--- config.mk ---
export PLATFORM = asap7
export DESIGN_NAME = mux_nto1_pipe
export DESIGN_NICKNAME = d
export VERILOG_FILES = /design/src/rtl/mux_nto1_pipe.sv
export SDC_FILE = /design/constraint.sdc
export NUM_CORES = 1
export LEC_CHECK = 0
export ABC_AREA = 1
export BUFFER_PORTS_ARGS = -buffer_cell BUFx2_ASAP7_75t_R
export CORE_AREA = 1 1 15.7 10.1
export CORNER = TC
export DETAILED_ROUTE_END_ITERATION = 7
export DIE_AREA = 0 0 16.7 11.1
export GPL_TIMING_DRIVEN = 0
export PLACE_DENSITY_LB_ADDON = 0.2
export SLEW_MARGIN = 30
export SYNTH_ARGS = -nofsm -noshare
export SYNTH_HDL_FRONTEND = slang
export SYNTH_SLANG_ARGS = --single-unit
--- constraint.sdc ---
# times in ps, capacitances in fF
create_clock -name Clk -period 400 [get_ports Clk]
set_input_delay 40 -clock Clk [delete_from_list [all_inputs] [get_ports Clk]]
set_output_delay 40 -clock Clk [all_outputs]
set_load 2 [all_outputs]
--- src/rtl/mux_nto1_pipe.sv ---
// mux_nto1_pipe
//   N-to-1 word multiplexer with a registered output stage. It sits on a
//   pipeline-register boundary and follows the stage's stall/flush controls.
//   Priority on each rising edge: Reset > Flush > Stall > Load.
//
// Parameters
//   WIDTH  data width of each channel and of the output
//   N      channel count, 2..16 (need not be a power of two)
// Ports
//   Clk        rising-edge clock
//   Reset      synchronous active-high reset
//   Num_In     packed channels, channel k at [k*WIDTH +: WIDTH]
//   Selector   binary channel index
//   Valid_In   input word qualifier
//   Stall      hold all registers
//   Flush      insert a bubble (Err_Count untouched)
//   Out_Mux    registered selected word
//   Valid_Out  Out_Mux holds a real transaction
//   Sel_Err    registered transaction had Selector >= N
//   Err_Count  saturating count of accepted out-of-range selects
module mux_nto1_pipe #(
  parameter int WIDTH = 32,
  parameter int N     = 4
) (
  input  logic                       Clk,
  input  logic                       Reset,
  input  logic [N*WIDTH-1:0]         Num_In,
  input  logic [$clog2(N)-1:0]       Selector,
  input  logic                       Valid_In,
  input  logic                       Stall,
  input  logic                       Flush,
  output logic [WIDTH-1:0]           Out_Mux,
  output logic                       Valid_Out,
  output logic                       Sel_Err,
  output logic [7:0]                 Err_Count
);

  localparam int SEL_W = $clog2(N);

  logic [WIDTH-1:0] sel_word;
  logic             in_range;

  // Loop only over existing channels, so an out-of-range index matches
  // nothing and yields zero rather than an X or an out-of-bounds slice.
  always_comb begin
    sel_word = '0;
    for (int unsigned k = 0; k < N; k++) begin
      if (Selector == SEL_W'(k)) begin
        sel_word = Num_In[k*WIDTH +: WIDTH];
      end
    end
  end

  assign in_range = (32'(Selector) < 32'(N));

  always_ff @(posedge Clk) begin
    if (Reset) begin
      Out_Mux   <= '0;
      Valid_Out <= 1'b0;
      Sel_Err   <= 1'b0;
      Err_Count <= '0;
    end else if (Flush) begin
      Out_Mux   <= '0;
      Valid_Out <= 1'b0;
      Sel_Err   <= 1'b0;
    end else if (!Stall) begin
      if (Valid_In) begin
        Valid_Out <= 1'b1;
        if (in_range) begin
          Out_Mux <= sel_word;
          Sel_Err <= 1'b0;
        end else begin
          Out_Mux <= '0;
          Sel_Err <= 1'b1;
          if (Err_Count != '1) begin
            Err_Count <= Err_Count + 8'd1;
          end
        end
      end else begin
        Out_Mux   <= '0;
        Valid_Out <= 1'b0;
        Sel_Err   <= 1'b0;
      end
    end
  end

endmodule

# Word-level counts from Yosys, hierarchy flattened
# Cells that the tools add are included.
[word_totals]
register_bits = 33
in_bits = 135
[op_classes]
eq_ne = 3
mux = 6
reduce_logical = 2
[ops]
columns = ["cell", "count"]
rows = [
  ["32-bit two-way mux", 5],
  ["2-bit equality test, second input constant", 2],
  ["2-bit by 1-bit equality test with 1-bit output, second input constant", 1],
  ["2-bit zero test", 1],
  ["2-bit OR reduction", 1],
  ["1-bit two-way mux", 1],
]

# Longest topological paths before layout
# Gate-level depths: netlist of run 1.
[logic_depth]
word_depth = 6
depth_mapped = 7
mapped_depth_nobuf = 5

# Worst setup path after synthesis of run 1
# No wires, ideal clock.
[synth_timing]
kind = "input -> register"
startpoint = "input port Stall"
endpoint = "register Out_Mux[0]"
setup_time_ps = 21.5
arrival_ps = 154.2
required_ps = 378.5
setup_slack_ps = 224.3
stages = 7
cell_sequence = "BUFx6f INVx5 NAND2x2 BUFx12f AOI21x1 OAI21x1 AOI21x1"
[synth_lines]
columns = ["item", "line", "rtl"]
rows = [
  ["from (decl)", "30", "input logic Stall,"],
  ["to (signal assigned)", "70", "Out_Mux <= sel_word;"],
  ["to (decl)", "32", "output logic [WIDTH-1:0] Out_Mux,"],
]

# Worst setup path in the final report of run 1
[layout_timing]
startpoint = "register Out_Mux[9]"
endpoint = "output port Out_Mux[9]"
# No word-level cell between the ends.

==> metrics.yaml, run 1 <==
clocking:
  cts_sinks: 33
  cts_root_buf: "BUFx4"
  cts-hold-fix-buffers: 0
  cts_setup_buffers: 0
  htreeDepth: 2
  cts_tree: "built"
  ctsLongestPathBuffers: 2
  cts_made_buffers: 5
  clk_latency_ps: 55
  path_clk_slew_ps: 21
  ctsResizeCount: 0
timing:
  setup_violations: 0
  clock_skew_ps: 0
  period_minus_slack_ps: 187
  slew_viol_final: 0
  tightestPinTransition_ps: 71.9
  hold_viol_final: 0
  fin_crit_sh_pct: 46.8
  rsz0062_at_grt: "false"
  maxSlewHeadroom_pct: 77.5
  fin_tns_setup_ps: 0
  whs_ps: 12.0
  max_freq_mhz: 5340
critical_path:
  crit_path_top_delay_cell: "DFFHQNx1"
  crit_type: "flop to output pin"
  cpPeakStageDelay_ps: 51
  critPathArrivalTime_ps: 147
  cp-end-kind: "output pin"
  critPathRequiredTime_ps: 360
  cp_max_fo: 2
  cp-start-kind: "flop"
  rrSetupSlack_ps: 296
  reg2reg_to: "Out_Mux[30]"
  worstReg2RegStart: "Out_Mux[30]"
  path_cells: "INVx1, BUFx2"
  rr_worst_depth: 3
  crit_family: "flip-flops"
  cp.buffers_inverters: 2
global_routing:
  first_global_vias: 4103
  grt_max_degree: 11
  grt_pass1_wl_um: 1970
  grt.total_usage_pct: 8.45
  overflow: 0
routing:
  vias: 3927
  first_pass_iters: 2
  ant_nets: 0
  drc: 0
  via_per_inst: 6.02
  drt_wl_total_um: 1260
  drt-wirelength-per-cell_um: 1.93
  initialDrtViolationCount: 37
finish:
  fin_nets: 720
  diodes: 0
  multiInputGateArea_um2: 25.5
  ff_latch_area_um2: 9.62
  n_fill_cell: 758
  drive_gt1_share_pct: 37.4
  area_growth_pct: 33.5
hold_path:
  hold_end: "Out_Mux[22]"
  hold_depth: 3
  worstHoldPathType: "input pin to flop"
  min_from: "Stall"
die:
  die_width_um: 16.7
  die_y_um: 11.1
  dieArea_um2: 185
  core-area_um2: 130
  start_util_pct: 34.2
  num_io_pins: 177
  rows: 33
power_and_ir_drop:
  p_total_mw: 0.266
  irDropWorstVdd_v: 0.00147
  pwr_density_cell_nw_per_um2: 4470
  p_leak_nw: 50.3
placement:
  dp_hpwl_um: 1040
  gp_congestion: 0.535
  numPortBuffers: 164
logic_synthesis:
  yosys.cell_types.count: 19
  synth_top_cell_area_share_pct: 22.5
  ys_warn_count: 1
  yosysTopAreaCell: "OAI21x1"
  synth_cells: 406
  synth_area_um2: 44.6
  synth_seq_area_share_pct: 21.6
  synthTopCellsByArea: "OAI21x1, DFFHQNx1, AOI21x1"
  synth_seq_cells: 33
  syn_avg_cell_area_um2: 0.110
run:
  cap_violations: 0
outcome:
  status: "completed"
==> cells in the mapped netlist <==
cell,n
BUFx12f,8
BUFx6f,3
INVx1,92
INVx4,1
AOI21x1,70
INVx5,2
NAND2x2,2
OR2x2,1
TIELOx1,1
DFFHQNx1,33
BUFx3,3
AND2x4,1
BUFx4f,2
BUFx2,21
OAI21x1,86
AND3x1,32
NAND2x1,35
NOR2x1,10
BUFx10,3
==> layout by cell type, fill, tap and decap left out <==
cell type,Yosys,final
BUFx2,21,188
INVx1,92,92
OAI21x1,86,86
AOI21x1,70,70
NAND2x1,35,35
DFFHQNx1,33,33
AND3x1,32,32
NOR2x1,10,10
TIELOx1,1,9
BUFx12f,8,8
BUFx4,0,5
BUFx6f,3,3
BUFx3,3,3
BUFx10,3,3
INVx5,2,2
NAND2x2,2,2
BUFx4f,2,2
INVx4,1,1
AND2x4,1,1
OR2x2,1,1
==> worst max path at each step <==
stage,slack [ps],start,to,cells past startpoint
after detailed placement,202,Reset,Out_Mux[3],5
final,213,Out_Mux[9],Out_Mux[9],2
after global placement,202,Reset,Out_Mux[2],5
after CTS,210,Out_Mux[9],Out_Mux[9],2
after global routing,205,Out_Mux[9],Out_Mux[9],2
after floorplan,224,Stall,Out_Mux[0],7
==> flip-flops by register name, indices dropped and copies added, names as in the netlist <==
signal,flops
Out_Mux,32
Valid_Out,1
==> metal layers <==
metal | wire [um] | global-route usage, % | share of wire (%) | up-vias
M1 | - | - | - | 1618
M2 | 539 | 19.3 | 43 | 1977
M3 | 473 | 13.9 | 38 | 240
M4 | 160 | 5.40 | 13 | 92
M5 | 83 | 3.21 | 6.6 | 0
M6 | 0 | 0 | 0 | 0
M7 | 0 | 0 | 0 | -
==> where the power goes <==
part           internal, mW  switching (mW)  total (mW)
clock                0.0299          0.0335      0.0635
sequential            0.100        0.000574       0.101
combinational        0.0461          0.0557       0.102
==> worst reg2reg max path: stages (launching register included) <==
cell      delay [ps]
DFFHQNx1          51
INVx1             16
NAND2x1           12
AOI21x1           13
==> per-stage QoR <==
stage / cells / worst slack (ps) / util (%) / area [um^2]
4_1_cts: 652 / 210 / 45.7 / 59.6
2_1_floorplan: 414 / 224 / - / 45.0
6_report: 652 / 213 / 45.7 / 59.6
3_5_place_dp: 644 / 202 / 45.1 / 58.8
5_1_grt: 652 / 205 / 45.7 / 59.6
3_3_place_gp: 644 / 202 / 45.1 / 58.8
==> cells by family after synthesis <==
logic type             share of synthesized area (%)
buffers and inverters                           21.3
flip-flops                                      21.6
AND/OR/NAND/NOR                                 16.3
other                                         0.0980
AO/OA/AOI/OAI                                   40.8
==> area by class of cell <==
cell class,count,share of cell area [%]
multi-input combinational,237,42.7
timing repair buffer,164,20.1
sequential,33,16.2
buffer,40,8.69
inverter,95,7.24
tap,66,3.23
clock buffer,8,1.22
tie,9,0.661
Power figures use the tool's default switching activity.
==> run 2: changes to the inputs <==
==> constraint.sdc (replaced) <==
# times in ps, capacitances in fF
create_clock -name Clk -period 170 [get_ports Clk]
set_input_delay 17 -clock Clk [delete_from_list [all_inputs] [get_ports Clk]]
set_output_delay 17 -clock Clk [all_outputs]
set_load 2 [all_outputs]
==> run 2 against run 1 <==
Combinational power grew to 2.6 times the previous value. Sequential share of layout area is 1.2 points lower. Clock skew stayed put. Clock power is 140% higher. Sequential power is 130% higher. Flip-flop and latch count stayed put. Non-clock buffer count is 66 higher. Final area is 8.3% higher. First-iteration DRC count is 8.1% higher. Global-route usage is 0.37 points higher. Count of clock-buffer cells in the layout stayed put. Register-to-register slack worse by 240 ps. Critical endpoint is now Out_Mux[1]. Largest power group unchanged. Highest routed layer unchanged.
==> metrics.yaml, run 2 (same netlist as run 1, synthesis figures left out) <==
finish:
  layout_common_cells: "BUFx2, INVx1, OAI21x1"
  area_growth_pct: 44.6
  diodes: 0
  fin_cells: 718
  largest_register_ffs: 32
  reg_top3: "Out_Mux x32, Valid_Out x1"
  fin_nets: 786
  regMostFlops: "Out_Mux"
  final_util_pct: 49.5
  drive_gt1_share_pct: 43.9
  layout_commonest_cell: "BUFx2"
die:
  num_io_pins: 177
  rows: 33
  dieArea_um2: 185
  die_width_um: 16.7
  die_y_um: 11.1
  start_util_pct: 34.2
  core-area_um2: 130
routing:
  initialDrtViolationCount: 40
  drt-wirelength-per-cell_um: 1.80
  wl_m2_um: 552
  via_per_inst: 5.75
  wl_m4_um: 150
  vias: 4132
  wl_m3_um: 502
  ant_nets: 0
  drc: 0
  drt_wl_total_um: 1290
  first_pass_iters: 2
global_routing:
  grt_use_m4_pct: 5.08
  overflow: 0
  first_global_vias: 4374
  use_m2_pct: 19.9
  grt.total_usage_pct: 8.81
  use_m3_pct: 15.2
  grt_pass1_wl_um: 2070
  grt_max_degree: 11
  grt-busiest-layer: "M2"
clocking:
  cts_root_buf: "BUFx4"
  ctsLongestPathBuffers: 2
  htreeDepth: 2
  clk_latency_ps: 55
  cts_sinks: 33
  cts_made_buffers: 5
  cts_tree: "built"
  path_clk_slew_ps: 21
critical_path:
  critPathArrivalTime_ps: 147
  cp-end-kind: "output pin"
  cpPeakStageDelay_ps: 51
  crit_type: "flop to output pin"
  path_cells: "INVx1, BUFx2"
  cp_max_fo: 2
  cp-start-kind: "flop"
  critPathRequiredTime_ps: 153
  cp.buffers_inverters: 2
  crit_cells: 2
  crit_path_top_delay_cell: "DFFHQNx1"
  crit_family: "flip-flops"
  rr_worst_depth: 4
power_and_ir_drop:
  p_leak_nw: 56.8
  irDropWorstVdd_v: 0.00347
  pwr_density_cell_nw_per_um2: 10100
timing:
  hold_viol_final: 0
  slew_viol_final: 0
  max_freq_mhz: 6090
  whs_ps: 1.34
  setup_ws_ps: 5.68
  tightestPinTransition_ps: 71.8
  period_minus_slack_ps: 164
  fin_crit_sh_pct: 96.7
  clock_skew_ps: 0
  maxSlewHeadroom_pct: 77.6
  rsz0062_at_grt: "false"
  setup_violations: 0
run:
  cap_violations: 0
placement:
  pre_cts_ws_ps: -4.92
  dp_cells: 644
  numPortBuffers: 164
  dp_hpwl_um: 1040
  gp_congestion: 0.535
hold_path:
  worstHoldPathType: "input pin to flop"
  hold_depth: 4
outcome:
  status: "completed"
## run 2: cell count changes in the layout (fill, tap and decap cells not counted)
cell | before | now
BUFx2 | 188 | 247
INVx2 | 0 | 1
BUFx3 | 3 | 10
INVx1 | 92 | 91
## run 2: routing by layer
layer | share of wire (%) | vias to the layer above
M6 | 0 | 0
M2 | 43 | 2056
M1 | - | 1750
M7 | 0 | -
M3 | 39 | 234
M5 | 6.7 | 0
M4 | 12 | 92
## run 2: worst paths after layout
check / start / endpoint / slack [ps]
worst max-delay path: Out_Mux[1] / Out_Mux[1] / 6
worst min register to register: Valid_Out / Valid_Out / 66
worst min-delay path: Num_In[29] / Out_Mux[29] / 1
worst max register to register: Out_Mux[9] / Out_Mux[9] / 52
## run 2: tightest hold or removal path, stage by stage
cell     delay [ps]
BUFx2            15
AND3x1           17
OAI21x1          13
AOI21x1           8
## run 2: repair_timing
| action | 4_1_cts | 5_1_grt |
|---|---|---|
| hold buffers | 61 | 0 |
| setup buffers | 0 | 5 |
| gates resized for setup | 0 | 3 |
| setup endpoints to repair | 0 | 8 |
| hold endpoints to repair | 32 | 0 |
## run 2: final cells by class
cell class / instances / area [um^2]
sequential: 33 / 9.62
fill: 775 / 65.9
tie: 9 / 0.394
inverter: 95 / 4.33
multi-input combinational: 237 / 25.5
clock buffer: 8 / 0.729
timing repair buffer: 230 / 16.9
tap: 66 / 1.92
buffer: 40 / 5.18
## run 2: through the flow
stage	setup TNS, ps	cell area [um^2]	total power, mW
5_1_grt	0	64.5	0.675
2_1_floorplan	0	45.0	0.410
4_1_cts	0	64.0	0.653
6_report	0	64.5	0.651
3_3_place_gp	-96.9	58.8	0.486
3_5_place_dp	-110	58.8	0.488
## run 2: power by group
group / leakage [nW] / internal [mW] / switching (mW)
clock: 0.801 / 0.0704 / 0.0796
combinational: 48.8 / 0.126 / 0.137
sequential: 7.27 / 0.236 / 0.00139
==> run 3: changes to the inputs <==
--- a/config.mk
+++ b/config.mk
@@ -7,12 +7,13 @@
 export LEC_CHECK = 0
 export ABC_AREA = 1
 export BUFFER_PORTS_ARGS = -buffer_cell BUFx2_ASAP7_75t_R
-export CORE_AREA = 1 1 15.7 10.1
+export CORE_AREA = 1 1 11.9 13.2
 export CORNER = TC
 export DETAILED_ROUTE_END_ITERATION = 7
-export DIE_AREA = 0 0 16.7 11.1
+export DIE_AREA = 0 0 12.9 14.2
 export GPL_TIMING_DRIVEN = 0
 export PLACE_DENSITY_LB_ADDON = 0.2
+export REMOVE_ABC_BUFFERS = 1
 export SLEW_MARGIN = 30
 export SYNTH_ARGS = -nofsm -noshare
 export SYNTH_HDL_FRONTEND = slang
==> run 3 against run 2 <==
Highest routed layer unchanged. Routed wire length down 6.7%. Utilization decreased by 0.46 points. Combinational power decreased by 5%. Cell count increased by 1.1%. Flip-flop and latch count did not move. First-iteration DRC count down 70%. Fmax shrank 0.14%. Final area is 2.0% lower. Via count fell by 1.8%. Global-route usage decreased by 0.70 points. Sequential power about the same. Critical path depth grew 3.
==> metrics.yaml, run 3 (same netlist as run 1, synthesis figures left out) <==
global_routing:
  grt_max_degree: 42
  grt.total_usage_pct: 8.12
  first_global_vias: 4342
  grt_pass1_wl_um: 1900
  overflow: 0
die:
  core-area_um2: 129
  die_width_um: 12.9
  start_util_pct: 34.6
  die_y_um: 14.2
  num_io_pins: 177
  dieArea_um2: 183
  rows: 44
critical_path:
  path_common_cell: "AOI21x1"
  cpPeakStageDelay_ps: 68
  crit_path_top_delay_cell: "AND2x6"
  path_cells: "BUFx6f, AND2x6, AOI21x1, OAI21x1, AOI21x1"
  critPathArrivalTime_ps: 206
  rr_worst_depth: 4
  startpoint: "Selector[1]"
  critPathRequiredTime_ps: 211
  cp_max_fo: 37
  cp-end-kind: "flop"
  worstReg2RegStart: "Out_Mux[12]"
  crit_type: "input pin to flop"
  cp-start-kind: "input pin"
timing:
  fin_tns_setup_ps: 0
  fin_crit_sh_pct: 96.8
  clock_skew_ps: 0
  period_minus_slack_ps: 165
  setup_violations: 0
  maxSlewHeadroom_pct: 52.4
  tightestPinTransition_ps: 152
  hold_viol_final: 0
  rsz0062_at_grt: "false"
  max_freq_mhz: 6080
  slew_viol_final: 0
finish:
  largest_register_ffs: 32
  regMostFlops: "Out_Mux"
  layout_common_cells: "BUFx2, INVx1, OAI21x1"
  diodes: 0
  drive_gt1_share_pct: 42.5
  layout_commonest_cell: "BUFx2"
  reg_top3: "Out_Mux x32, Valid_Out x1"
  fin_nets: 772
  area_growth_pct: 41.6
power_and_ir_drop:
  irDropWorstVdd_v: 0.00367
  p_leak_nw: 52.0
  pwr_density_cell_nw_per_um2: 10000
  p_total_mw: 0.635
clocking:
  clk_latency_ps: 55
  path_clk_slew_ps: 20
  cts_made_buffers: 5
  cts_root_buf: "BUFx4"
  cts_tree: "built"
  cts_sinks: 33
  ctsLongestPathBuffers: 2
  htreeDepth: 2
run:
  cap_violations: 0
routing:
  drc: 0
  initialDrtViolationCount: 12
  via_per_inst: 5.59
  drt_wl_total_um: 1210
  vias: 4058
  drt-wirelength-per-cell_um: 1.66
  ant_nets: 0
  first_pass_iters: 2
placement:
  numPortBuffers: 167
  gp_congestion: 0.519
  dp_hpwl_um: 830
hold_path:
  hold_depth: 5
  min_from: "Num_In[53]"
  worstHoldPathType: "input pin to flop"
outcome:
  status: "completed"
==> run 3: cell types whose count changed in the layout (fill, tap and decap cells not counted), moves of 3 or more <==
cell     delta
BUFx10      -3
BUFx2       -9
BUFx12f     -6
BUFx3       -3
BUFx6f      +6
==> run 3: final cells by class <==
| type | instances | area (um^2) |
|---|---|---|
| fill | 711 | 65.8 |
| multi-input combinational | 239 | 25.8 |
| timing repair buffer | 253 | 19.6 |
| sequential | 33 | 9.62 |
| inverter | 95 | 4.43 |
| tap | 88 | 2.57 |
| clock buffer | 8 | 0.729 |
| tie | 9 | 0.394 |
| timing repair inverter | 1 | 0.0875 |
==> run 3: critical path, delay by kind of cell <==
kind | cells | cell delay, ps
buffers and inverters | 1 | 35
AO/OA/AOI/OAI | 3 | 53
AND/OR/NAND/NOR | 1 | 68
==> run 3: timing repair <==
action | CTS | global route
hold buffers | 69 | 3
endpoints found under the setup margin | 33 | 4
setup buffers | 8 | 4
gates cloned | 3 | 0
pin swaps | 3 | 0
resized for setup | 18 | 1
hold endpoints to repair | 32 | 3
==> run 3: path summary, 6_finish.rpt <==
kind                               endpoint  slack [ps]
worst min register to register  Out_Mux[27]          66
worst max register to register  Out_Mux[12]          53
worst min-delay path            Out_Mux[21]           2
worst max-delay path            Out_Mux[26]           5
==> run 3: routing by layer <==
layer  vias up  GRT usage [%]  wire length (um)
M1        1724              -                 -
M2        1997           15.4               418
M3         238           16.4               562
M4          99           3.94               126
M5           0           3.88                97
M6           0              0                 0
M7           -              0                 0
==> run 3: where the power goes <==
group | switching (mW) | internal (mW) | total, mW
Sequential | 0.00135 | 0.236 | 0.237
Clock | 0.0761 | 0.0704 | 0.147
Combinational | 0.135 | 0.116 | 0.251
==> run 3: stage by stage <==
stage | hold slack (ps) | utilization, % | cell area, um^2 | worst slack [ps] | std cells
after floorplan | 26.5 | - | 39.8 | 6.62 | 374
after CTS | 0.0302 | 48.1 | 62.1 | 4.08 | 717
final | 1.71 | 49.0 | 63.2 | 5.45 | 726
after detailed placement | 57.5 | 42.3 | 54.6 | -155 | 629
after global routing | 0.487 | 49.0 | 63.2 | 0.0551 | 726
after global placement | 56.7 | 42.3 | 54.5 | -200 | 629
